`src/rtl/serial_adder_ctrl_if.sv`:
```
// Operand/result handshake bundle for the bit-serial adder controller.
interface serial_adder_ctrl_if #(
  parameter int WIDTH = 8
);
  logic             start;
  logic [WIDTH-1:0] a;
  logic [WIDTH-1:0] b;
  logic             cin;
  logic             busy;
  logic             done;
  logic [WIDTH-1:0] sum;
  logic             cout;

  modport master (output start, a, b, cin, input busy, done, sum, cout);
  modport slave  (input start, a, b, cin, output busy, done, sum, cout);
endinterface

```
`src/rtl/serial_adder_ctrl.sv`:
```
// Bit-serial WIDTH-bit adder: one full-adder cell (two half adders) is reused
// once per clock, LSB first, under a start/busy/done handshake.
module half_adder (
  input  logic x,
  input  logic y,
  output logic s,
  output logic c
);
  assign s = x ^ y;
  assign c = x & y;
endmodule

module serial_adder_ctrl #(
  parameter int WIDTH = 8
) (
  input  logic                clk,
  input  logic                rst_n,
  serial_adder_ctrl_if.slave  bus
);
  localparam int CW = $clog2(WIDTH);

  typedef enum logic [1:0] {IDLE, RUN, DONE} state_t;
  state_t state, state_nxt;

  logic [WIDTH-1:0] a_sh, b_sh, sum_q, s_nxt;
  logic [WIDTH-2:0] s_sh;
  logic [CW-1:0]    cnt;
  logic             carry, cout_q;
  logic             ha0_s, ha0_c, ha1_s, ha1_c, nc, last;

  half_adder u_ha0 (.x(a_sh[0]), .y(b_sh[0]), .s(ha0_s), .c(ha0_c));
  half_adder u_ha1 (.x(ha0_s),   .y(carry),   .s(ha1_s), .c(ha1_c));

  assign nc    = ha0_c | ha1_c;
  assign s_nxt = {ha1_s, s_sh};
  assign last  = (cnt == CW'(WIDTH - 1));

  always_ff @(posedge clk) begin
    if (!rst_n) state <= IDLE;
    else        state <= state_nxt;
  end

  always_comb begin
    state_nxt = state;
    case (state)
      IDLE:    if (bus.start) state_nxt = RUN;
      RUN:     if (last)      state_nxt = DONE;
      DONE:    state_nxt = IDLE;
      default: state_nxt = IDLE;
    endcase
  end

  // s_sh holds only the WIDTH-1 bits already produced; the MSB joins on the last edge.
  always_ff @(posedge clk) begin
    if (!rst_n) begin
      a_sh   <= '0;
      b_sh   <= '0;
      s_sh   <= '0;
      carry  <= 1'b0;
      cnt    <= '0;
      sum_q  <= '0;
      cout_q <= 1'b0;
    end else begin
      case (state)
        IDLE: if (bus.start) begin
          a_sh  <= bus.a;
          b_sh  <= bus.b;
          carry <= bus.cin;
          cnt   <= '0;
        end
        RUN: begin
          s_sh  <= s_nxt[WIDTH-1:1];
          a_sh  <= a_sh >> 1;
          b_sh  <= b_sh >> 1;
          carry <= nc;
          cnt   <= cnt + 1'b1;
          if (last) begin
            sum_q  <= s_nxt;
            cout_q <= nc;
          end
        end
        default: ;
      endcase
    end
  end

  assign bus.busy = (state != IDLE);
  assign bus.done = (state == DONE);
  assign bus.sum  = sum_q;
  assign bus.cout = cout_q;
endmodule
```
`src/flat_wrapper.sv`:
```
// flat-port wrapper written by rule: the top's interface ports become plain ports
module serial_adder_ctrl_flat 
#(
  parameter int WIDTH = 8
)
  (clk, rst_n, bus_start, bus_a, bus_b, bus_cin, bus_busy, bus_done, bus_sum, bus_cout);
  serial_adder_ctrl_if #(.WIDTH(WIDTH)) bus_i ();
  input  logic clk;
  input  logic rst_n;
  input wire logic [$bits(bus_i.start)-1:0] bus_start;
  input wire logic [$bits(bus_i.a)-1:0] bus_a;
  input wire logic [$bits(bus_i.b)-1:0] bus_b;
  input wire logic [$bits(bus_i.cin)-1:0] bus_cin;
  output wire logic [$bits(bus_i.busy)-1:0] bus_busy;
  output wire logic [$bits(bus_i.done)-1:0] bus_done;
  output wire logic [$bits(bus_i.sum)-1:0] bus_sum;
  output wire logic [$bits(bus_i.cout)-1:0] bus_cout;
  assign bus_i.start = bus_start;
  assign bus_i.a = bus_a;
  assign bus_i.b = bus_b;
  assign bus_i.cin = bus_cin;
  assign bus_busy = bus_i.busy;
  assign bus_done = bus_i.done;
  assign bus_sum = bus_i.sum;
  assign bus_cout = bus_i.cout;
  serial_adder_ctrl #(.WIDTH(WIDTH)) u_core (.clk(clk), .rst_n(rst_n), .bus(bus_i));
endmodule
```
`config.mk`:
```
export PLATFORM = asap7
export DESIGN_NAME = serial_adder_ctrl_flat
export DESIGN_NICKNAME = d
export VERILOG_FILES = /design/src/rtl/serial_adder_ctrl_if.sv /design/src/rtl/serial_adder_ctrl.sv /design/src/flat_wrapper.sv
export SDC_FILE = /design/constraint.sdc
export NUM_CORES = 1
export LEC_CHECK = 0
export BUFFER_PORTS_ARGS = -buffer_cell BUFx2_ASAP7_75t_R
export CAP_MARGIN = 20
export CELL_PAD_IN_SITES_DETAIL_PLACEMENT = 0
export CELL_PAD_IN_SITES_GLOBAL_PLACEMENT = 1
export CORE_MARGIN = 1
export CORE_UTILIZATION = 48
export CORNER = TC
export CTS_CLUSTER_DIAMETER = 15
export DETAILED_ROUTE_END_ITERATION = 7
export HOLD_SLACK_MARGIN = 6.0
export PLACE_DENSITY = 0.93
export SYNTH_ARGS = -nofsm -noshare
export SYNTH_HDL_FRONTEND = slang
export SYNTH_HIERARCHICAL = 1
export SYNTH_MINIMUM_KEEP_SIZE = 0
export SYNTH_SLANG_ARGS = --single-unit
```
`constraint.sdc`:
```
# times in ps, capacitances in fF
create_clock -name clk -period 450 [get_ports clk]
set_input_delay 22.5 -clock clk [delete_from_list [all_inputs] [get_ports clk]]
set_output_delay 22.5 -clock clk [all_outputs]
set_load 2 [all_outputs]
```
After elaboration in Yosys (flattened, before gate mapping)
Cells that the tools add are included.
- bits in registers: 38
- output and inout port bits: 11
- word-level logic and storage cells: 36
- add/subtract/negate cells: 1
- equality and inequality tests: 5
- multiplexer cells: 11
- bitwise logic cells: 5
- reductions and logical operators: 6
- operator list (kind ; number):
    8-bit one-hot mux with 2 select lines ; 2
    8-bit two-way mux ; 2
    3-bit one-hot mux with 2 select lines ; 1
    2-bit AND reduction ; 3
    2-bit two-way mux ; 2
    2-bit one-hot mux with 2 select lines ; 1
    2-bit nonzero test ; 2
    3-bit by 1-bit adder with 3-bit output, second input constant ; 1
    3-bit equality test, second input constant ; 1
    3-bit two-way mux ; 1
    1-bit AND ; 2
    2-bit by 1-bit equality test with 1-bit output, second input constant ; 1
    2-bit equality test, second input constant ; 1
    2-bit logical NOT ; 1
    2-bit by 1-bit inequality test with 1-bit output, second input constant ; 1
    2-bit inequality test, second input constant ; 1
    1-bit one-hot mux with 2 select lines ; 1
    1-bit bitwise XOR ; 2
    1-bit two-way mux ; 1
    1-bit bitwise OR ; 1

Longest topological paths before layout
Gate-level depths: netlist (run 1).
- depth in word-level cells: 4
- depth in mapped cells: 7
- mapped depth without buffers: 6

Cells and area by module
The synthesis (run 1) kept the hierarchy.
- by module, submodules not included (module ; instances ; cells each ; area each (um^2) ; seq. area each (um^2)):
    serial_adder_ctrl ; 1 ; 198 ; 25.705 ; 11.081
    half_adder ; 2 ; 2 ; 0.262 ; 0.000

Worst setup path after synthesis (run 1)
Ideal clock, no wire load.
- kind: flip-flop to flip-flop
- start: reg u_core.cnt[1]
- end: reg u_core.cout_q, in the netlist u_core/bus.cout
- arrival time: 214.3 ps
- slack: 228.9 ps
- cell stages (with the launch flop): 6
- path buffers: 1
- period minus slack after synthesis: 221.1 ps
- cells stage by stage: DFFHQNx1 -> OR2x2 -> OR4x1 -> BUFx6f -> OR3x1 -> OA211x2
- longest elaborated chain between the ends: 2
- RTL lines (item ; RTL line ; text):
    start: declaration ; serial_adder_ctrl.sv:27 ; logic [CW-1:0] cnt;
    start signal: assignment ; serial_adder_ctrl.sv:76 ; cnt <= cnt + 1'b1;
    3-bit equality test ; serial_adder_ctrl.sv:36 ; assign last = (cnt == CW'(WIDTH - 1));
    2-bit AND reduction (no source line) ; - ;
    end signal: assignment ; serial_adder_ctrl.sv:79 ; cout_q <= nc;
    end: declaration ; serial_adder_ctrl.sv:28 ; logic carry, cout_q;
Every way passes these cells.
A chain may end at the register's enable or synchronous reset.

Final worst setup path (run 1)
- start: reg u_core.state[0]
- end: reg u_core.a_sh[2]
- longest elaborated chain between the ends: 3
- RTL lines (item ; RTL line ; text):
    start: declaration ; serial_adder_ctrl.sv:23 ; state_t state, state_nxt;
    start signal: assignment ; serial_adder_ctrl.sv:40 ; else state <= state_nxt;
    2-bit by 1-bit equality test with 1-bit output / 2-bit logical NOT (equally long branches) ; serial_adder_ctrl.sv:64 ; case (state)
    2-bit nonzero test (no source line) / 2-bit inequality test (equally long branches) ; - ;
    2-bit AND reduction (no source line) ; - ;
    end signal: assignment ; serial_adder_ctrl.sv:66 ; a_sh <= bus.a;
    end signal: assignment ; serial_adder_ctrl.sv:73 ; a_sh <= a_sh >> 1;
    end: declaration ; serial_adder_ctrl.sv:25 ; logic [WIDTH-1:0] a_sh, b_sh, sum_q, s_nxt;
Parallel ways exist; a longest one is shown, timed or not.

==> results.cfg, run 1 <==
[synth]
ys_seq_elements = 38
synth-async-reset-ratio = 0
netlist_instances = 202
netlist_top_cells_count = DFFHQNx1 (38), OA211x2 (29), NAND2x1 (27), AND2x2 (23), INVx1 (22)
synthDominantCellAreaShare = 0.422
syn_area_per_cell_sq_um = 0.130
syn-num-nets = 222
synthAdderAreaFrac = 0
synth-compound-area-share = 0.253
synth.area.top_cells = DFFHQNx1 (42%), OA211x2 (13%), NAND2x1 (9.0%)
synthXorXnorAreaFrac = 0.0133
yosysTopAreaCell = DFFHQNx1
ys_types = 23
synth.most_common_cell = DFFHQNx1
yosysSeqAreaShare = 0.422
synth_simple_gate_area_share = 0.212
yosysWarnings = 35
synth_comb_area_leader = compound AO/OA/AOI/OAI gates
netlist_area_sq_um = 26.2
synth_flop_cell = DFFHQNx1

[clock_tree]
htreeDepth = 2
cts_tree = built
cts-resized-gates = 0
path_clk_slew_ps = 38
cts_buffers = 5
cts_root_buf = BUFx2
clockBufferDepth = 2
cts.sinks = 38
clk_latency_ps = 54
cts_hold_buf = 4
postCtsSetupBuffers = 0

[drt]
vias = 1731
vias_per_cell = 6.12
top_layer = M5
wl_microns = 417
drc_errors = 0
route.m4.wl_microns = 32
wl_m2_microns = 166
wl_per_cell_microns = 1.47
ant_nets = 0
drtPass1Iterations = 3
drt_iter0_markers = 53
routed-wl-m3_microns = 195

[cells_and_area]
area_delta_synth_final_pct = 13.4
drive_gt1_frac = 0.463
final_nets = 248
fill_cells = 319
diodes = 0

[flow_run]
max_cap_violations = 0

[critical_path]
required_ps = 504
ff2ff_setup_slack_ps = 139
cp.arrival_ps = 365
critical_path_class = reg -> reg
endpoint_kind = flop
crit_path_start_kind = flop
cp_slowest_cell = NAND2x1
path_buf_inv = 2
worstReg2RegStart = u_core/state[0]
r2r-end = u_core/a_sh[2]
crit_fanout = 27
ff2ff_path_depth = 5
crit_family = simple AND/OR/NAND/NOR gates
path_cells = INVx3, NAND2x1, BUFx3, OAI21x1, OA211x2
critPathMaxStageDelay_ps = 92

[sta]
hold_viol_final = 0
skew_ps = 5.10
rsz0062_at_grt = false
tns_ps = 0
max_slew_margin = 0.357
fin_crit_ps = 311
slew_violations = 0
setup_viol = 0
period_share = 0.691
worst_slack_ps = 139
fmax_mhz = 3220
tightest_slew_ps = 206

[floorplanning]
die_h_microns = 9.39
ios = 31
die_x_microns = 9.39
rows = 27
core-area_sq_um = 53.5
start_util = 0.490
die_area_sq_um = 88.2

[power_and_ir_drop]
ir_drop_mv = 1.89
p_total_uw = 208
p_per_area_nw_per_um2 = 7000
cellLeakagePower_uw = 0.0255

[grt]
grt_usage = 0.0602
grt_max_degree = 41
grt_pass1_vias = 1683
grt_pass1_wl_microns = 687
grt_remaining_overflow = 0

[hold_path]
hold_depth = 3
hold_start = bus_a[4]
hold_end = u_core/a_sh[4]
hold_path.class = in -> reg

[placed_design]
gp_congestion = 0.518
port_buffers = 30
pre_cts_slack_ps = 144
hpwlAfterDp_microns = 289

[status]
status = complete, no violations
-- power breakdown --
| group | internal, uW | total, uW | switching, uW | leakage, uW |
|---|---|---|---|---|
| clock network | 30.8 | 64.8 | 34.0 | 0.00103 |
| registers | 106 | 111 | 4.59 | 0.00851 |
| logic | 17.6 | 32.8 | 15.2 | 0.0159 |
-- worst max path at each step --
stage,slack [ps],end,cells after the start,from
after global routing,127,u_core/b_sh[1],5,u_core/state[0]
after global placement,147,u_core/a_sh[3],5,u_core/state[0]
after detailed placement,144,u_core/a_sh[2],5,u_core/state[0]
final,139,u_core/a_sh[2],5,u_core/state[0]
after CTS,142,u_core/a_sh[2],5,u_core/state[0]
after floorplan,229,u_core/bus.cout,5,u_core/cnt[1]
-- registers in the layout (all words and copies together) (netlist names) --
name	cells
u_core/b_sh	8
u_core/cnt	3
u_core/carry	1
u_core/bus.sum	8
u_core/s_sh	7
u_core/a_sh	8
u_core/state	2
u_core/bus.cout	1
-- per-layer routing --
metal  GRT usage  vias to the layer above
M1             -                      723
M2         0.133                      900
M3         0.113                       80
M4        0.0191                       28
M5        0.0312                        0
M6             0                        0
M7             0                        -
-- worst reg2reg max path, delay by kind of cell (launching register included) --
family	cells	stage delay, ps
compound gates	2	47
buf+inv	2	81
simple gates	1	93
flops	1	91
-- cells by family after synthesis --
| group | after synthesis |
|---|---|
| buffers and inverters | 40 |
| DFF | 38 |
| and+or+nand+nor | 63 |
| xor gates and xnor gates | 2 |
| AOI/OAI and AO/OA | 59 |
-- layout by cell type (no fill, tap or decap), types with 3 or more instances in the layout --
cell,synthesis,layout
AND2x2,23,23
AND3x1,4,4
AO21x1,5,5
AO32x1,3,3
BUFx2,9,39
DFFHQNx1,38,38
INVx1,22,22
NAND2x1,27,27
OA211x2,29,29
OA21x2,8,8
OAI21x1,12,12
OR3x1,4,4
-- metrics by stage --
stage                util  hold slack, ps  cells  area [sq um]
finish              0.556            12.1    283          29.7
global route        0.556            8.01    283          29.7
CTS                 0.556            11.4    283          29.7
detailed placement  0.534            64.9    271          28.6
global placement    0.534            65.1    271          28.6
floorplan               -            47.1    202          26.2
-- cell type report --
type	count	area [sq um]	area share
clock inverters	1	0.0729	0.00245
well taps	54	1.57	0.0529
flip-flops and latches	38	11.1	0.373
inverters	24	1.12	0.0377
multi-input cells	124	12.6	0.422
repair buffers	35	2.57	0.0863
clock buffers	7	0.773	0.0260
(Power assumes the default switching activity.)
==> inputs of run 2 (changes only) <==
--- a/config.mk
+++ b/config.mk
@@ -10,12 +10,12 @@
 export CELL_PAD_IN_SITES_DETAIL_PLACEMENT = 0
 export CELL_PAD_IN_SITES_GLOBAL_PLACEMENT = 1
 export CORE_MARGIN = 1
-export CORE_UTILIZATION = 48
+export CORE_UTILIZATION = 45
 export CORNER = TC
 export CTS_CLUSTER_DIAMETER = 15
 export DETAILED_ROUTE_END_ITERATION = 7
 export HOLD_SLACK_MARGIN = 6.0
-export PLACE_DENSITY = 0.93
+export PLACE_DENSITY = 0.88
 export SYNTH_ARGS = -nofsm -noshare
 export SYNTH_HDL_FRONTEND = slang
 export SYNTH_HIERARCHICAL = 1
==> constraint.sdc (replaced) <==
# times in ps, capacitances in fF
create_clock -name clk -period 300 [get_ports clk]
set_input_delay 15 -clock clk [delete_from_list [all_inputs] [get_ports clk]]
set_output_delay 15 -clock clk [all_outputs]
set_load 2 [all_outputs]
==> results.cfg, run 2 (synthesis results as in run 1) <==
[drt]
drc_errors = 0
routed-wl-m3_microns = 216
wl_per_cell_microns = 1.44
route.m4.wl_microns = 32
vias = 1852
vias_per_cell = 6.17
wl_microns = 431
drtPass1Iterations = 3
wl_m2_microns = 163
ant_nets = 0
drt_iter0_markers = 46

[power_and_ir_drop]
p_per_area_nw_per_um2 = 10800
cellLeakagePower_uw = 0.0273
combPwrFrac = 0.158
p_total_uw = 340
pwr-share-clk = 0.356
power.share.sequential = 0.486
p_int_uw = 258
ir_drop_mv = 3.11
p_sw_frac = 0.241
p_switching_uw = 81.7

[critical_path]
ff2ff_path_depth = 4
endpoint_kind = flop
crit_fanout = 9
required_ps = 353
ff2ff_setup_slack_ps = 52
crit_path_start_kind = flop
r2r-end = u_core/bus.cout
cp.arrival_ps = 301
critical_path_class = reg -> reg
worstReg2RegStart = u_core/state[1]

[grt]
grt_pass1_wl_microns = 726
grt_remaining_overflow = 0
grt_usage = 0.0613
grt_max_degree = 41
grt_pass1_vias = 1833

[clock_tree]
clk_latency_ps = 54
path_clk_slew_ps = 35
clockBufferDepth = 2
cts.sinks = 38
postCtsSetupBuffers = 0
cts-resized-gates = 0
cts_hold_buf = 13
cts_root_buf = BUFx2
cts_buffers = 5
cts_tree = built
htreeDepth = 2

[cells_and_area]
diodes = 0
final_common_cell = BUFx2
stdcell_count = 300
area_delta_synth_final_pct = 19.4
final_cell_mix = BUFx2 (52), DFFHQNx1 (38), OA211x2 (29)
final_area_sq_um = 31.3
drive_gt1_frac = 0.500
final_nets = 265

[placed_design]
port_buffers = 30
placed_area_sq_um = 29.0
hpwlAfterDp_microns = 293
pre_cts_slack_ps = 57.2
place_inst = 275
gp_congestion = 0.494

[floorplanning]
die_h_microns = 9.63
rows = 27
die_x_microns = 9.63
ios = 31
start_util = 0.476
core-area_sq_um = 55.1
die_area_sq_um = 92.8

[sta]
setup_viol = 0
tightest_slew_ps = 117
fmax_mhz = 4040
rsz0062_at_grt = false
worst_slack_ps = 52.2
skew_ps = 4.74
slew_violations = 0
tns_ps = 0
fin_crit_ps = 248
max_slew_margin = 0.634
hold_viol_final = 0
period_share = 0.826

[hold_path]
hold_path.class = in -> reg
hold_end = u_core/b_sh[7]
hold_depth = 4
hold_start = bus_start

[flow_run]
max_cap_violations = 0

[status]
status = complete, no violations
==> run 2: changes by cell type in the layout (fill, tap and decap cells not counted) <==
cell	previous run	this run
BUFx10	2	1
BUFx2	39	52
BUFx24	0	1
BUFx3	1	5
BUFx4f	0	1
INVx3	2	1
==> run 2: cell type report <==
type,count,area [sq um]
sequential,38,11.1
fill,295,23.8
multi-input combinational,124,12.6
inverter,24,1.12
tap,54,1.57
timing repair buffer,52,3.86
clock buffer,8,1.12
==> run 2: power groups by stage <==
stage | registers (uW) | logic, uW | clock network (uW)
floorplan | 171 | 43.8 | 0
global placement | 172 | 49.6 | 0
detailed placement | 172 | 49.7 | 0
CTS | 165 | 52.7 | 122
global route | 166 | 56.5 | 126
finish | 165 | 53.5 | 121
==> run 2: how the worst max path moves through the flow <==
stage	startpoint	endpoint	depth (start not counted)
after floorplan	u_core/cnt[1]	u_core/bus.cout	5
after global placement	u_core/state[1]	u_core/bus.cout	4
after detailed placement	u_core/state[1]	u_core/bus.cout	4
after CTS	u_core/state[1]	u_core/bus.cout	4
after global routing	u_core/state[1]	u_core/bus.cout	4
final	u_core/state[1]	u_core/bus.cout	4
==> run 2: routing by layer <==
metal / share of wire / up-vias / GRT usage
M7: 0 / - / 0
M6: 0 / 0 / 0
M5: 0.044 / 0 / 0.0232
M4: 0.074 / 28 / 0.0236
M3: 0.50 / 93 / 0.123
M2: 0.38 / 974 / 0.129
M1: - / 757 / -
==> run 2: stage by stage <==
step / hold slack, ps / util
2_1_floorplan: 39.6 / -
3_3_place_gp: 58.2 / 0.525
3_5_place_dp: 57.9 / 0.525
4_1_cts: 6.11 / 0.563
5_1_grt: 7.04 / 0.568
6_report: 9.47 / 0.568
==> run 2: critical path: stages (launching register included) <==
cell and delay (ps):
DFFHQNx1 89, INVx4 22, OR4x1 63, OR3x1 37, OA211x2 35
==> inputs of run 3 (changes only) <==
==> constraint.sdc (replaced) <==
# times in ps, capacitances in fF
create_clock -name clk -period 230 [get_ports clk]
set_input_delay 11.5 -clock clk [delete_from_list [all_inputs] [get_ports clk]]
set_output_delay 11.5 -clock clk [all_outputs]
set_load 2 [all_outputs]
==> results.cfg, run 3 (synthesis results as in run 1) <==
[grt]
grt_pass1_vias = 1775
grt_pass1_wl_microns = 733
grt_max_degree = 41
grt_usage = 0.0628
grt_remaining_overflow = 0

[critical_path]
cp_slowest_cell = DFFHQNx1
crit_path_start_kind = flop
cp.arrival_ps = 280
crit_family = simple AND/OR/NAND/NOR gates
critPathMaxStageDelay_ps = 55
required_ps = 286
path_buf_inv = 1
crit_fanout = 3
path_cells = INVx1, XOR2x1, AND2x2, OR4x1, OA211x2, OA21x2
endpoint_kind = flop
critical_path_class = reg -> reg

[drt]
drtPass1Iterations = 4
wl_microns = 444
ant_nets = 0
drc_errors = 0
vias = 1867
drt_iter0_markers = 18
vias_per_cell = 5.98
wl_per_cell_microns = 1.42

[cells_and_area]
final_cell_mix = BUFx2 (54), DFFHQNx1 (37), OA211x2 (29)
final_common_cell = BUFx2
diodes = 0
stdcell_count = 312
final_area_sq_um = 32.1
drive_gt1_frac = 0.531
final_nets = 277
area_delta_synth_final_pct = 22.5

[floorplanning]
start_util = 0.476
ios = 31
core-area_sq_um = 55.1
die_x_microns = 9.63
die_h_microns = 9.63
die_area_sq_um = 92.8
rows = 27

[clock_tree]
clockBufferDepth = 2
cts_tree = built
cts.sinks = 38
clk_latency_ps = 53
cts_buffers = 5
htreeDepth = 2
cts_root_buf = BUFx2
path_clk_slew_ps = 34

[placed_design]
placed_area_sq_um = 29.9
gp_congestion = 0.520
hpwlAfterDp_microns = 301
port_buffers = 30
place_inst = 284
pre_cts_slack_ps = 5.14

[sta]
fmax_mhz = 4460
setup_viol = 0
hold_viol_final = 0
timing.hold.ws_ps = 11.5
slew_violations = 0
skew_ps = 4.76
tightest_slew_ps = 117
fin_crit_ps = 224
worst_slack_ps = 5.75
period_share = 0.975
max_slew_margin = 0.636

[flow_run]
max_cap_violations = 0

[power_and_ir_drop]
ir_drop_mv = 2.78
cellLeakagePower_uw = 0.0289
p_per_area_nw_per_um2 = 12400

[status]
status = complete, no violations

[hold_path]
hold_path.class = in -> reg
## run 3: cell type report
class                           count  area, sq um
Clock buffer                        8        0.714
Inverter                           24         1.14
Timing Repair Buffer               64         5.06
Multi-Input combinational cell    124         12.6
Sequential cell                    38         11.1
Tap cell                           54         1.57
Fill cell                         308         23.0
## run 3: layer usage
metal,vias up,routed length (microns),track usage
M7,-,0,0
M6,0,0,0
M5,0,28,0.0298
M4,27,31,0.0254
M3,84,207,0.120
M2,975,177,0.133
M1,781,-,-
## run 3: through the flow
stage / util / total power [uW] / setup TNS (ps)
6_report: 0.583 / 399 / 0
4_1_cts: 0.580 / 399 / 0
3_3_place_gp: 0.543 / 291 / 0
2_1_floorplan: - / 280 / 0
5_1_grt: 0.583 / 409 / -1.81
3_5_place_dp: 0.543 / 292 / 0
## run 3: power breakdown
group / total [uW] / internal (uW) / switching, uW
combinational: 73.5 / 40.8 / 32.7
sequential: 216 / 207 / 8.22
clock: 110 / 45.7 / 63.8
total: 399 / 294 / 105
## run 3: final timing paths
| check | start | to | slack [ps] | cells after the start |
|---|---|---|---|---|
| setup / recovery | u_core/b_sh[0] | u_core/carry | 6 | 6 |
| setup reg to reg | u_core/b_sh[0] | u_core/carry | 6 | 6 |
| hold / removal | bus_b[0] | u_core/b_sh[0] | 11 | 4 |
| hold reg to reg | u_core/a_sh[7] | u_core/a_sh[7] | 72 | 2 |
## run 3: timing repair
item                       4_1_cts  5_1_grt
pin swaps                        0        0
hold endpoints to repair        16        1
setup buffers                    0        1
hold buffers                    18        1
resized for setup                1        1
setup endpoints to repair        1        2
## run 3: worst reg2reg max path, stage by stage (launching register included)
cell and delay (ps):
DFFHQNx1 55, INVx1 17, XOR2x1 31, AND2x2 26
OR4x1 36, OA211x2 37, OA21x2 24
